<file path="src/rtl/riscv_fetch_pkg.sv">
// Shared types and constants for the RV32I instruction-fetch stage.
// The optional IFETCH_PERF_EN build adds perf counters in ins_fetch; nothing here depends on it.
package riscv_fetch_pkg;

    localparam int          ILEN      = 32;
    localparam logic [31:0] NOP_INSTR = 32'h0000_0013;

    typedef struct packed {
        logic [ILEN-1:0] instr;
        logic [ILEN-1:0] pc;
        logic            mis;
    } fetch_entry_t;

    function automatic logic [ILEN-1:0] align_word(input logic [ILEN-1:0] addr);
        return {addr[ILEN-1:2], 2'b00};
    endfunction

endpackage

</file>
<file path="src/rtl/fetch_fifo.sv">
// Small fetch queue between the instruction memory response and decode.
// Flush has priority over push/pop; push+pop in the same cycle is legal at any occupancy.
module fetch_fifo
    import riscv_fetch_pkg::*;
#(
    parameter int DEPTH = 2,
    parameter int CNT_W = $clog2(DEPTH) + 1
) (
    input  logic             clk,
    input  logic             rst_n,
    input  logic             push_i,
    input  fetch_entry_t     push_entry_i,
    input  logic             pop_i,
    input  logic             flush_i,
    output logic [CNT_W-1:0] count_o,
    output logic             valid_o,
    output fetch_entry_t     head_o
);

    localparam int PTR_W = $clog2(DEPTH);

    fetch_entry_t     mem_q [DEPTH];
    fetch_entry_t     mem_d [DEPTH];
    logic [PTR_W-1:0] wr_ptr_q, wr_ptr_d;
    logic [PTR_W-1:0] rd_ptr_q, rd_ptr_d;
    logic [CNT_W-1:0] count_q, count_d;
    logic             full;
    logic             do_push;
    logic             do_pop;

    assign full    = (count_q == CNT_W'(DEPTH));
    assign do_pop  = pop_i & (count_q != '0);
    // A push into a full queue is only accepted when the head leaves in the same cycle.
    assign do_push = push_i & (!full | do_pop);

    always_comb begin
        mem_d    = mem_q;
        wr_ptr_d = wr_ptr_q;
        rd_ptr_d = rd_ptr_q;
        count_d  = count_q;
        if (flush_i) begin
            wr_ptr_d = '0;
            rd_ptr_d = '0;
            count_d  = '0;
        end else begin
            if (do_push) begin
                mem_d[wr_ptr_q] = push_entry_i;
                wr_ptr_d        = wr_ptr_q + 1'b1;
            end
            if (do_pop) begin
                rd_ptr_d = rd_ptr_q + 1'b1;
            end
            count_d = count_q + CNT_W'(do_push) - CNT_W'(do_pop);
        end
    end

    always_ff @(posedge clk or negedge rst_n) begin
        if (!rst_n) begin
            for (int i = 0; i < DEPTH; i++) begin
                mem_q[i] <= '0;
            end
            wr_ptr_q <= '0;
            rd_ptr_q <= '0;
            count_q  <= '0;
        end else begin
            mem_q    <= mem_d;
            wr_ptr_q <= wr_ptr_d;
            rd_ptr_q <= rd_ptr_d;
            count_q  <= count_d;
        end
    end

    assign count_o = count_q;
    assign valid_o = (count_q != '0);
    assign head_o  = mem_q[rd_ptr_q];

    overflow_chk: assert property (@(posedge clk) disable iff (!rst_n)
        !(push_i && !pop_i && !flush_i && full));

endmodule

</file>
<file path="src/rtl/ins_fetch.sv">
// RV32I fetch stage: owns the PC, issues one-cycle-latency reads to ins_mem and queues results for decode.
// Define IFETCH_PERF_EN to add saturating fetch/stall/flush counters on perf_*_o.
module ins_fetch
    import riscv_fetch_pkg::*;
#(
    parameter logic [31:0] RESET_PC = 32'h0000_0000,
    parameter int          FQ_DEPTH = 2
) (
    input  logic        clk,
    input  logic        reset_n,
    input  logic        fetch_en_i,
    input  logic        redirect_i,
    input  logic [31:0] redirect_pc_i,
    output logic        imem_en_o,
    output logic [31:0] imem_addr_o,
    input  logic [31:0] imem_rdata_i,
    output logic        id_valid_o,
    input  logic        id_ready_i,
    output logic [31:0] id_instr_o,
    output logic [31:0] id_pc_o,
`ifdef IFETCH_PERF_EN
    output logic        id_misalign_o,
    output logic [31:0] perf_fetch_o,
    output logic [31:0] perf_stall_o,
    output logic [31:0] perf_flush_o
`else
    output logic        id_misalign_o
`endif
);

    localparam int CNT_W = $clog2(FQ_DEPTH) + 1;

    logic [31:0]      pc_q, pc_d;
    logic [31:0]      tag_q, tag_d;
    logic             inflight_q, inflight_d;
    logic             mis_q, mis_d;

    logic [CNT_W-1:0] fq_count;
    logic             fq_valid;
    fetch_entry_t     fq_head;
    fetch_entry_t     push_entry;
    logic             pop;
    logic             push;
    logic             issue;
    logic [CNT_W:0]   occupancy;

    assign pop = fq_valid & id_ready_i;

    // Slots already claimed once this cycle's pop and the outstanding response are accounted for.
    assign occupancy = {1'b0, fq_count} + (CNT_W+1)'(inflight_q) - (CNT_W+1)'(pop);

    // Gating with reset_n keeps the request port quiet while reset is held.
    assign issue       = reset_n & ((fetch_en_i & (occupancy < (CNT_W+1)'(FQ_DEPTH))) | redirect_i);
    assign imem_en_o   = issue;
    assign imem_addr_o = (redirect_i && reset_n) ? align_word(redirect_pc_i) : pc_q;

    assign push       = inflight_q & !redirect_i;
    assign push_entry = '{instr: imem_rdata_i, pc: tag_q, mis: mis_q};

    always_comb begin
        pc_d       = pc_q;
        tag_d      = tag_q;
        mis_d      = mis_q;
        inflight_d = issue;
        if (issue) begin
            pc_d  = imem_addr_o + 32'd4;
            tag_d = imem_addr_o;
            mis_d = redirect_i & (redirect_pc_i[1:0] != 2'b00);
        end
    end

    always_ff @(posedge clk or negedge reset_n) begin
        if (!reset_n) begin
            pc_q       <= RESET_PC;
            tag_q      <= RESET_PC;
            mis_q      <= 1'b0;
            inflight_q <= 1'b0;
        end else begin
            pc_q       <= pc_d;
            tag_q      <= tag_d;
            mis_q      <= mis_d;
            inflight_q <= inflight_d;
        end
    end

    fetch_fifo #(
        .DEPTH (FQ_DEPTH),
        .CNT_W (CNT_W)
    ) u_fifo (
        .clk          (clk),
        .rst_n        (reset_n),
        .push_i       (push),
        .push_entry_i (push_entry),
        .pop_i        (pop),
        .flush_i      (redirect_i),
        .count_o      (fq_count),
        .valid_o      (fq_valid),
        .head_o       (fq_head)
    );

    assign id_valid_o    = fq_valid;
    assign id_instr_o    = fq_valid ? fq_head.instr : NOP_INSTR;
    assign id_pc_o       = fq_valid ? fq_head.pc    : 32'h0;
    assign id_misalign_o = fq_valid & fq_head.mis;

`ifdef IFETCH_PERF_EN
    logic [2:0]  perf_evt;
    logic [31:0] perf_cnt [3];

    // Only pushed responses count as fetches, so a squashed word never reaches perf_fetch_o.
    assign perf_evt = {redirect_i, fq_valid & !id_ready_i, push};

    for (genvar gi = 0; gi < 3; gi++) begin : g_perf
        logic [31:0] cnt_q, cnt_d;

        always_comb begin
            cnt_d = cnt_q;
            if (perf_evt[gi] && (cnt_q != 32'hFFFF_FFFF)) begin
                cnt_d = cnt_q + 32'd1;
            end
        end

        always_ff @(posedge clk or negedge reset_n) begin
            if (!reset_n) begin
                cnt_q <= '0;
            end else begin
                cnt_q <= cnt_d;
            end
        end

        assign perf_cnt[gi] = cnt_q;
    end

    assign perf_fetch_o = perf_cnt[0];
    assign perf_stall_o = perf_cnt[1];
    assign perf_flush_o = perf_cnt[2];
`else
    // Without the perf build there are no counters to maintain.
`endif

endmodule
</file>
<file path="config.mk">
export PLATFORM = asap7
export DESIGN_NAME = ins_fetch
export DESIGN_NICKNAME = d
export VERILOG_FILES = /design/src/rtl/riscv_fetch_pkg.sv /design/src/rtl/fetch_fifo.sv /design/src/rtl/ins_fetch.sv
export SDC_FILE = /design/constraint.sdc
export NUM_CORES = 1
export LEC_CHECK = 0
export ABC_AREA = 1
export BUFFER_PORTS_ARGS = -buffer_cell BUFx2_ASAP7_75t_R
export CELL_PAD_IN_SITES_DETAIL_PLACEMENT = 0
export CELL_PAD_IN_SITES_GLOBAL_PLACEMENT = 2
export CORE_MARGIN = 1.5
export CORE_UTILIZATION = 40
export CORNER = BC
export CTS_BUF_LIST = BUFx8_ASAP7_75t_R
export CTS_CLUSTER_DIAMETER = 5
export DETAILED_ROUTE_END_ITERATION = 8
export PLACE_DENSITY_LB_ADDON = 0.1
export SLEW_MARGIN = 20
export SYNTH_ARGS = -nofsm -noshare
export SYNTH_HDL_FRONTEND = slang
export SYNTH_SLANG_ARGS = --single-unit
</file>
<file path="constraint.sdc">
# times in ps, capacitances in fF
create_clock -name clk -period 290 [get_ports clk]
set_clock_uncertainty 5 [all_clocks]
set_input_delay 58 -clock clk [delete_from_list [all_inputs] [get_ports clk]]
set_output_delay 58 -clock clk [all_outputs]
set_load 10 [all_outputs]
</file>
# Word-level counts from Yosys, hierarchy flattened
# Cells that the tools add are included.
dict set report word_totals {
  reg_bits 200
  input_bits 69
}
dict set report classes {
  n_bitwise 13
  n_mux 14
  eq_ne 1
  addsub 7
  magnitude_cmp 4
  reduce_logical 9
}
# operator count
set ops {}
lappend ops {{$mux 65} 4}
lappend ops {{$bwmux 130} 1}
lappend ops {{$mux 32} 3}
lappend ops {{$demux 65 s1} 1}
lappend ops {{$add 32x3->32 const B} 1}
lappend ops {{$and 1x1->1} 8}
lappend ops {{$reduce_bool 2->1} 4}
lappend ops {{$ge 2x2->1 const B} 2}
lappend ops {{$mux 1} 4}
lappend ops {{$not 1->2} 2}
lappend ops {{$add 2x1->3} 1}
lappend ops {{$lt 3x2->1 const B} 1}
lappend ops {{$sub 3x1->3} 1}
lappend ops {{$add 1x1->1 const B} 2}
lappend ops {{$add 2x1->2} 1}
lappend ops {{$eq 2x2->1 const B} 1}
lappend ops {{$logic_and 1x1->1} 2}
lappend ops {{$logic_not 1->1} 2}
lappend ops {{$lt 2x1->1 const B} 1}
lappend ops {{$mux 2} 1}
lappend ops {{$or 1x1->1} 2}
lappend ops {{$reduce_and 2->1} 1}
lappend ops {{$sub 2x1->2} 1}
lappend ops {{$not 1->1} 1}

# Depth between registers and ports, before layout
# Gate-level depths: netlist (run 1).
dict set report logic_depth {
  ltp_word 8
  depth_mapped 13
}

# By module
# From an unflattened synthesis (run 1), not the netlist that was laid out.
dict set report hier_totals {
  hier_cells 1373
  hier_area_um2 185.633
}
# mod area_each_um2 cells_each instances seq_area_each_um2
set by_module_without_submodules {}
lappend by_module_without_submodules {fetch_fifo 97.788 661 1 50.797}
lappend by_module_without_submodules {ins_fetch 87.844 712 1 24.261}

# Worst setup path after synthesis (run 1)
# OpenSTA, ideal clock, no wires.
dict set report synth_path {
  kind {input-to-reg}
  from {input port reset_n}
  to {register pc_q[23]}
  slack_ps 4.4
  path_buffers 3
  arrival_time_ps 265.8
  stages 10
  cell_sequence {BUFx3 -> BUFx6f -> BUFx12f -> NAND3x1 -> NAND2x1 -> NAND2x1 -> NOR3x1 -> NAND2x1 -> NOR2x1 -> XOR2x2}
}
dict set report synth_between {
  elab_chain_len 3
  elab_cells_between_ends 4
}
# item line_no
set synth_rtl {}
lappend synth_rtl {{start, declared} ins_fetch.sv:10} ;# input logic reset_n,
lappend synth_rtl {{$logic_and 1x1->1} ins_fetch.sv:55} ;# assign imem_addr_o = (redirect_i && reset_n) ? align_word(redirect_pc_i) : pc_q;
lappend synth_rtl {{$mux 32} ins_fetch.sv:55}
lappend synth_rtl {{via imem_addr_o[12]} ins_fetch.sv:15} ;# output logic [31:0] imem_addr_o,
lappend synth_rtl {{$add 32x3->32} ins_fetch.sv:66} ;# pc_d = imem_addr_o + 32'd4;
lappend synth_rtl {{end signal, assigned} ins_fetch.sv:79} ;# pc_q <= pc_d;
lappend synth_rtl {{end, declared} ins_fetch.sv:33} ;# logic [31:0] pc_q, pc_d;
# The timed path passes the listed nets, and every way through them passes these cells.
# A chain may end at the register's enable or synchronous reset.

# Worst setup path in the final report (run 1)
dict set report layout_path {
  from {input port reset_n}
  to {output port imem_addr_o[17]}
}
dict set report layout_between {
  elab_chain_len 2
}
# item line_no
set layout_rtl {}
lappend layout_rtl {{$logic_and 1x1->1} ins_fetch.sv:55}
lappend layout_rtl {{$mux 32} ins_fetch.sv:55}
lappend layout_rtl {{end, declared} ins_fetch.sv:15}
# No other way between the ends.

==> results.tsv, run 1 <==
metric	value	unit
clk_path_buf_depth	2	
diodes	0	
syn_area	172	um^2
first_global_vias	11200	
start_util	0.405	
m2_usage	0.228	
maxClockFrequency	3560	MHz
port_buffers	167	
layout-drive-gt1-share	0.281	
finalCritPeriodShare	0.969	
finalSetupViolCount	0	
clock-root-buffer	BUFx8	
grt_max_degree	72	
cts-hold-fix-buffers	0	
yosysMostFrequentCell	DFFASRHQNx1	
power_leakage	99.6	nW
maxSlewHeadroom	0.338	
start_kind	input pin	
hold_end	u_fifo.mem_q[48]	
grt_pass1_wl	6700	um
core_area	426	um^2
synth_compound_area_frac	0.235	
r2r-end	pc_q[27]	
synth.ff_latch_count	198	
via_per_inst	6.79	
slowest_stage	BUFx2	
synth-xor-area-share	0.0132	
synth.area.top_cells	DFFASRHQNx1, OA21x2, AO21x1	
cp_slowest_stage_delay	33	ps
syn_avg_cell_area	0.132	um^2
synth-simple-area-share	0.228	
grt_usage	0.0967	
clock_sinks	198	
hold_path_class	input pin to flip-flop	
crit_fanout	19	
synthCells	1310	
synthArstFlopShare	1.00	
drc_errors	0	
htree_levels	4	
rsz0062_at_grt	no	
first_iter_violations	171	
peakVddDrop	6960	uV
slew_viol_final	0	
num_rows	76	
gp_congestion	0.570	
cts_made_buffers	17	
tightest_slew	212	ps
ys_seq_area_frac	0.435	
synthFlopType	DFFASRHQNx1	
p_total	3.62	mW
synth_warnings	1	
hold_viol	0	
detail-route-antenna-nets	0	
cts_tree	done	
vias	12600	
synth_common_cells	DFFASRHQNx1, INVx1, AO21x1	
syn_to_final_growth	18.3	%
clkLatencyLatePin	52	ps
synth.largest_area_cell	DFFASRHQNx1	
routed_wl	4490	um
wl_m3	2190	um
period_minus_slack	281	ps
critPathCaptureType	output pin	
r2r_cells	10	
min_path_cells	3	
maxCapViolations	0	
worstHoldStart	imem_rdata_i[15]	
wl_m2	1820	um
crit_chain	BUFx5, BUFx6f, BUFx6f, AOI21x1, INVx1, NAND2x1, BUFx2	
yosys.area.top_type_share	0.435	
tns	0	ps
setup_ws	8.88	ps
grt.busiest_layer	M2	
powerDensity	17800	nW/um^2
use_m3	0.193	
synth_fa_ha_area_frac	0	
regToRegStartpoint	u_fifo.count_o[0]	
die_h	23.8	um
crit_top_cell	BUFx6f	
criticalPathCategory	input pin to output pin	
wl_m4	359	um
dp_slack	8.81	ps
hpwlAfterDp	3210	um
worst-path-buf-inv	5	
wire_per_inst	2.43	um
rrSetupSlack	53	ps
nets	1755	
outcome	completed	
first_pass_iters	4	
cp.required	227	ps
design.die.area	565	um^2
io_pins	168	
grt_overflow	0	
synth_comb_area_leader	compound AO/OA/AOI/OAI gates	
crit_arrival	218	ps
placed_area	199	um^2
grtUsagem4	0.0300	
clk_pin_slew	16	ps
crit_family	buffers and inverters	
finalInstanceArea	204	um^2
die_w	23.8	um
ys_types	27	
-- layout by cell type, fill, tap and decap left out, drive strengths merged --
| master | n |
|---|---|
| OAI21 | 31 |
| INV | 208 |
| AND3 | 81 |
| OR3 | 1 |
| AO21 | 161 |
| NAND3 | 23 |
| NOR2 | 151 |
| DFFASRHQN | 198 |
| OR2 | 12 |
| AND2 | 27 |
| OAI22 | 2 |
| BUF | 260 |
| TIEHI | 198 |
| AOI21 | 70 |
| NAND2 | 112 |
| NOR3 | 9 |
| OA21 | 141 |
| XOR2 | 14 |
-- per-stage QoR --
step / utilization / cells / hold WS [ps]
after floorplan: - / 1507 / 32.9
after global placement: 0.467 / 1814 / 34.0
after detailed placement: 0.467 / 1814 / 34.2
after CTS: 0.478 / 1848 / 17.6
after global routing: 0.479 / 1851 / 16.0
final: 0.479 / 1851 / 21.3
-- per-layer routing --
layer	vias to the layer above	part of all wire
M5	0	0.028
M4	117	0.080
M1	4736	-
M7	-	0
M2	7100	0.40
M6	0	0
M3	615	0.49
-- worst max-delay path by stage --
| stage | to | from | slack [ps] | depth (start not counted) |
|---|---|---|---|---|
| after floorplan | pc_q[23] | reset_n | 4 | 10 |
| after global placement | pc_q[23] | redirect_i | 10 | 10 |
| after detailed placement | pc_q[30] | reset_n | 9 | 12 |
| after CTS | id_pc_o[25] | u_fifo.count_o[0] | 0.2 | 6 |
| after global routing | imem_addr_o[17] | reset_n | 2 | 7 |
| final | imem_addr_o[17] | reset_n | 9 | 7 |
-- registers in the layout (all words and copies together) (netlist names) --
signal and flops:
mis_q 1, u_fifo.rd_ptr_q 1, tag_q 32, pc_q 30, u_fifo.count_o 2, inflight_q 1
u_fifo.mem_q 130, u_fifo.wr_ptr_q 1
-- tightest hold or removal path, cell delays in order --
cell and delay, ps:
BUFx2 11, AND3x1 11, AO21x1 13
-- final cells by class --
cell class / count / area (um^2)
timing repair buffer: 240 / 20.7
tap: 152 / 4.43
clock buffer: 20 / 3.50
inverter: 196 / 8.73
multi-input combinational: 835 / 82.2
tie: 198 / 8.66
sequential: 198 / 75.1
clock inverter: 12 / 0.729
fill: 2407 / 221
-- timing repair --
action / 4_1_cts / 5_1_grt
pin swaps: 1 / 1
gates resized for setup: 35 / 9
setup buffers: 2 / 3
endpoints found under the setup margin: 53 / 52
endpoints found under the hold margin: 0 / 0
-- report_power, final --
part	switching (mW)	internal, mW	total, mW
combinational	0.926	0.576	1.50
clock	0.372	0.325	0.697
sequential	0.142	1.28	1.42
total	1.44	2.18	3.62
-- kinds of logic (layout without fill, tap and decap cells) --
family | after synthesis | in the layout
and+or+nand+nor | 416 | 416
other | 1 | 198
DFF | 198 | 198
AOI/OAI and AO/OA | 405 | 405
xor gates and xnor gates | 14 | 14
buffers and inverters | 276 | 468
Note: power is estimated with default switching activity, not from simulation.
==> run 2: changes to the inputs <==
--- a/config.mk
+++ b/config.mk
@@ -10,9 +10,9 @@
 export CELL_PAD_IN_SITES_DETAIL_PLACEMENT = 0
 export CELL_PAD_IN_SITES_GLOBAL_PLACEMENT = 2
 export CORE_MARGIN = 1.5
-export CORE_UTILIZATION = 40
+export CORE_UTILIZATION = 39
 export CORNER = BC
-export CTS_BUF_LIST = BUFx8_ASAP7_75t_R
+export CTS_BUF_LIST = BUFx16f_ASAP7_75t_R
 export CTS_CLUSTER_DIAMETER = 5
 export DETAILED_ROUTE_END_ITERATION = 8
 export PLACE_DENSITY_LB_ADDON = 0.1
==> results.tsv, run 2 (synthesized netlist as in run 1, its figures left out) <==
metric	value	unit
grt_usage	0.0938	
die_w	24.0	um
cp_slowest_stage_delay	33	ps
power_leakage	102	nW
die_h	24.0	um
multiInputGateArea	82.2	um^2
slowest_stage	BUFx2	
netSwitchingPower	1.51	mW
p_total	3.93	mW
port_buffers	167	
syn_to_final_growth	19.4	%
detail-route-antenna-nets	0	
layout-drive-gt1-share	0.279	
slew_viol_final	0	
num_rows	77	
powerDensity	19100	nW/um^2
finalInstanceArea	206	um^2
clk_pin_slew	11	ps
power_frac_comb	0.382	
routed_wl	4500	um
nets	1748	
layout_common_cells	DFFASRHQNx1, TIEHIx1, INVx1	
diodes	0	
vias	12700	
crit_fanout	16	
maxCapViolations	0	
swShare	0.384	
first_pass_iters	4	
core_area	437	um^2
wire_per_inst	2.44	um
postLayoutCoreUtil	0.471	
peakVddDrop	8490	uV
period_minus_slack	282	ps
placed_area	198	um^2
clock-root-buffer	BUFx16f	
start_util	0.395	
cts_tree	done	
rsz0062_at_grt	no	
finalSetupViolCount	0	
hpwlAfterDp	3180	um
n_fill_cell	2419	
hold_slack	22.1	ps
seqCellArea	75.1	um^2
p_int	2.42	mW
clock_sinks	198	
grt_max_degree	67	
largest_reg_flops	130	
clkLatencyLatePin	52	ps
grt_pass1_wl	6740	um
maxClockFrequency	3540	MHz
first_iter_violations	232	
io_pins	168	
clk_path_buf_depth	2	
htree_levels	4	
via_per_inst	6.86	
crit_arrival	219	ps
crit_chain	BUFx5, NAND2x2, INVx4, BUFx6f, OAI21x1, BUFx2	
tns	0	ps
grt_overflow	0	
largest-register	u_fifo.mem_q	
first_global_vias	11400	
seqPwrFrac	0.362	
p_clk_frac	0.256	
criticalPathCategory	input pin to output pin	
top_regs	u_fifo.mem_q (130), tag_q (32), pc_q (30)	
design.die.area	577	um^2
cp.required	227	ps
hold_viol	0	
start_kind	input pin	
critPathCaptureType	output pin	
outcome	completed	
drc_errors	0	
cts_made_buffers	17	
hold_path_class	input pin to flip-flop	
tightest_slew	123	ps
finalCritPeriodShare	0.973	
maxSlewHeadroom	0.615	
cts-hold-fix-buffers	0	
gp_congestion	0.559	
==> run 2: changes by cell type in the layout (fill, tap and decap cells not counted), moves of 3 or more <==
cell     previous run  this run
BUFx6f             21        16
BUFx8              20         0
BUFx16f             0        18
BUFx3              81       102
INVx5               0         3
BUFx2             133       111
==> run 2: critical path: cells and delay by family <==
family,cells,cell delay (ps)
AOI/OAI and AO/OA,1,25
buffers and inverters,4,94
and+or+nand+nor,1,19
==> run 2: per-layer routing <==
metal / track usage / share of wire / wire length [um] / vias to the layer above
M2: 0.220 / 0.41 / 1850 / 7224
M6: 0 / 0 / 0 / 0
M5: 0.0198 / 0.022 / 98 / 0
M3: 0.186 / 0.49 / 2200 / 603
M4: 0.0340 / 0.077 / 345 / 110
M7: 0 / 0 / 0 / -
M1: - / - / - / 4721
==> run 2: final timing paths <==
path / cells past startpoint / slack (ps) / endpoint / from
setup / recovery: 6 / 8 / imem_addr_o[21] / reset_n
hold / removal: 3 / 22 / u_fifo.mem_q[37] / imem_rdata_i[4]
setup reg to reg: 9 / 52 / pc_q[6] / u_fifo.count_o[1]
hold reg to reg: 1 / 34 / pc_q[5] / pc_q[5]
max in group asynchronous: 4 / 151 / u_fifo.mem_q[71] / reset_n
min in group asynchronous: 2 / 28 / u_fifo.mem_q[37] / reset_n
==> run 2: timing repair <==
action                                  CTS  global route
resized for setup                        11            49
endpoints found under the setup margin   54            55
setup buffers                             0             1
==> run 2: power groups by stage <==
stage	sequential, mW	combinational, mW	clock, mW
after floorplan	1.43	1.22	0
after global placement	1.44	1.48	0
after detailed placement	1.45	1.48	0
after CTS	1.43	1.49	1.02
after global routing	1.44	1.57	1.06
final	1.43	1.50	1.01
==> run 2: stage by stage <==
stage | setup slack (ps) | instances
2_1_floorplan | 4.42 | 1507
6_report | 7.80 | 1846
3_3_place_gp | 6.13 | 1812
3_5_place_dp | 5.14 | 1812
4_1_cts | 0.197 | 1844
5_1_grt | 0.0752 | 1846
==> run 2: layout make-up <==
class	count	area share
Clock buffer	17	0.0265
Clock inverter	15	0.00538
Inverter	196	0.0422
Multi-Input combinational cell	835	0.400
Sequential cell	198	0.365
Tap cell	154	0.0218
Tie cell	198	0.0421
Timing Repair Buffer	233	0.0979
==> run 3: changes to the inputs <==
--- a/config.mk
+++ b/config.mk
@@ -6,17 +6,19 @@
 export NUM_CORES = 1
 export LEC_CHECK = 0
 export ABC_AREA = 1
-export BUFFER_PORTS_ARGS = -buffer_cell BUFx2_ASAP7_75t_R
 export CELL_PAD_IN_SITES_DETAIL_PLACEMENT = 0
 export CELL_PAD_IN_SITES_GLOBAL_PLACEMENT = 2
 export CORE_MARGIN = 1.5
-export CORE_UTILIZATION = 39
+export CORE_UTILIZATION = 43
 export CORNER = BC
 export CTS_BUF_LIST = BUFx16f_ASAP7_75t_R
 export CTS_CLUSTER_DIAMETER = 5
 export DETAILED_ROUTE_END_ITERATION = 8
+export DONT_BUFFER_PORTS = 1
 export PLACE_DENSITY_LB_ADDON = 0.1
 export SLEW_MARGIN = 20
 export SYNTH_ARGS = -nofsm -noshare
 export SYNTH_HDL_FRONTEND = slang
+export SYNTH_HIERARCHICAL = 1
+export SYNTH_MINIMUM_KEEP_SIZE = 0
 export SYNTH_SLANG_ARGS = --single-unit
==> results.tsv, run 3 <==
metric	value	unit
outcome	complete, but fails checks	
violations	setup timing	
core_area	426	um^2
largest-register	u_fifo/mem_q	
hold_end	u_fifo/mem_q[114]	
seqPwrFrac	0.377	
clk_path_buf_depth	2	
routed_wl	4440	um
synth_warnings	33	
drc_errors	0	
cp.required	227	ps
rrSetupSlack	27	ps
die_w	23.8	um
first_global_vias	11100	
syn_to_final_growth	18.1	%
netSwitchingPower	1.82	mW
nets	1781	
ys_seq_area_frac	0.404	
crit_arrival	235	ps
slew_viol_final	0	
port_buffers	0	
worstHoldStart	imem_rdata_i[16]	
final_cell_count_no_fill	1877	
m2_usage	0.215	
maxCapViolations	0	
num_rows	76	
design.die.area	565	um^2
cts_tree	done	
dp_slack	-18.9	ps
p_total	4.67	mW
clock_sinks	198	
syn_avg_cell_area	0.135	um^2
ys_types	26	
first_iter_violations	203	
hold_path_class	input pin to flip-flop	
rsz0062_at_grt	yes	
hpwlAfterDp	3060	um
start_kind	input pin	
crit_fanout	61	
grt_usage	0.0910	
die_h	23.8	um
use_m3	0.175	
finalSetupViolCount	8	
p_int	2.85	mW
mostFrequentLayoutCell	NAND2x1	
swShare	0.390	
clk_pin_slew	11	ps
hold_viol	0	
criticalPathCategory	input pin to output pin	
clkLatencyLatePin	50	ps
yosysMostFrequentCell	NAND2x1	
layout-drive-gt1-share	0.263	
start_util	0.436	
layout_common_cells	NAND2x1, DFFASRHQNx1, TIEHIx1	
p_clk_frac	0.215	
synth.ff_latch_count	198	
io_pins	168	
maxSlewHeadroom	0.333	
synthArstFlopShare	1.00	
gp_congestion	0.566	
tightest_slew	213	ps
grt_overflow	0	
placedCellCount	1795	
grtUsagem4	0.0354	
tns	-14.7	ps
synth.largest_area_cell	DFFASRHQNx1	
first_pass_iters	4	
grt_pass1_wl	6410	um
detail-route-antenna-nets	0	
min_path_cells	2	
diodes	0	
critPathCaptureType	output pin	
grt.busiest_layer	M2	
htree_levels	4	
wire_per_inst	2.37	um
grt_max_degree	256	
powerDensity	21300	nW/um^2
synthCells	1373	
period_minus_slack	298	ps
via_per_inst	6.71	
yosys.area.top_type_share	0.404	
power_leakage	120	nW
synth.area.top_cells	DFFASRHQNx1, NAND2x1, NOR2x1	
syn_area	186	um^2
top_regs	u_fifo/mem_q (130), tag_q (32), pc_q (30)	
synth_common_cells	NAND2x1, DFFASRHQNx1, NOR2x1	
setup_ws	-7.89	ps
peakVddDrop	9720	uV
synthFlopType	DFFASRHQNx1	
power_frac_comb	0.407	
maxClockFrequency	3360	MHz
r2r_cells	12	
hold_slack	3.84	ps
r2r-end	pc_q[21]	
cts_made_buffers	17	
largest_reg_flops	130	
vias	12600	
regToRegStartpoint	u_fifo/count_o[0]	
clock-root-buffer	BUFx16f	
finalCritPeriodShare	1.03	
-- run 3: cell count changes after synthesis, sizes merged, moves of 24 or more --
cell | previous run | this run
NAND2 | 112 | 262
NOR2 | 151 | 175
INV | 196 | 149
AO21 | 161 | 101
AND2 | 27 | 88
AND3 | 81 | 6
OAI21 | 31 | 85
OA21 | 141 | 68
-- run 3: cell families (layout without fill, tap and decap cells) --
kind of cell              count (synthesis)  in the layout  share of synthesized area
xor gates and xnor gates                  9              9                    0.00778
buffers and inverters                   231            387                     0.0841
and+or+nand+nor                         589            589                      0.308
DFF                                     198            198                      0.404
AOI/OAI and AO/OA                       344            344                      0.196
other                                     2            198                   0.000471
-- run 3: power by group through the flow --
stage / clock network [mW] / registers (mW) / logic (mW)
4_1_cts: 1.02 / 1.77 / 1.87
5_1_grt: 1.05 / 1.79 / 1.99
3_3_place_gp: 0 / 1.78 / 1.83
3_5_place_dp: 0 / 1.78 / 1.84
2_1_floorplan: 0 / 1.75 / 1.56
6_report: 1.01 / 1.76 / 1.90
-- run 3: layer usage --
| metal | vias to the layer above | wire length [um] |
|---|---|---|
| M1 | 4782 | - |
| M2 | 7146 | 1810 |
| M3 | 548 | 2150 |
| M4 | 113 | 345 |
| M5 | 0 | 143 |
| M6 | 0 | 0 |
| M7 | - | 0 |
-- run 3: how the worst max path moves through the flow --
stage,startpoint,endpoint,slack [ps],cells after the start
floorplan,u_fifo/count_o[0],imem_en_o,5,8
global placement,reset_n,pc_q[22],-11,9
detailed placement,reset_n,pc_q[26],-19,9
CTS,reset_n,imem_addr_o[13],0.5,5
global route,u_fifo/count_o[0],id_pc_o[7],-9,4
finish,redirect_i,imem_addr_o[31],-8,7
-- run 3: through the flow --
| stage | utilization | area, um^2 |
|---|---|---|
| after floorplan | - | 194 |
| after global placement | 0.484 | 206 |
| after detailed placement | 0.484 | 206 |
| after CTS | 0.507 | 216 |
| after global routing | 0.515 | 219 |
| final | 0.515 | 219 |
-- run 3: final cells by class --
class / instances / area [um^2]
Clock buffer: 17 / 5.45
Clock inverter: 15 / 1.11
Fill cell: 2364 / 206
Inverter: 149 / 6.62
Multi-Input combinational cell: 942 / 95.6
Sequential cell: 198 / 75.1
Tap cell: 152 / 4.43
Tie cell: 198 / 8.66
Timing Repair Buffer: 206 / 22.2
-- run 3: worst max-delay path, stage by stage --
cell	delay [ps]
NAND2x2	43
INVx4	11
BUFx12f	15
NOR2x2	8
AOI21x1	9
INVx1	12
BUFx6f	18
-- run 3: what timing repair did --
item | 4_1_cts | 5_1_grt
setup buffers | 9 | 10
pin swaps | 4 | 7
hold buffers | 23 | 1
endpoints found under the hold margin | 35 | 31
gates resized for setup | 7 | 13
setup endpoints to repair | 5 | 77
gates cloned | 0 | 6
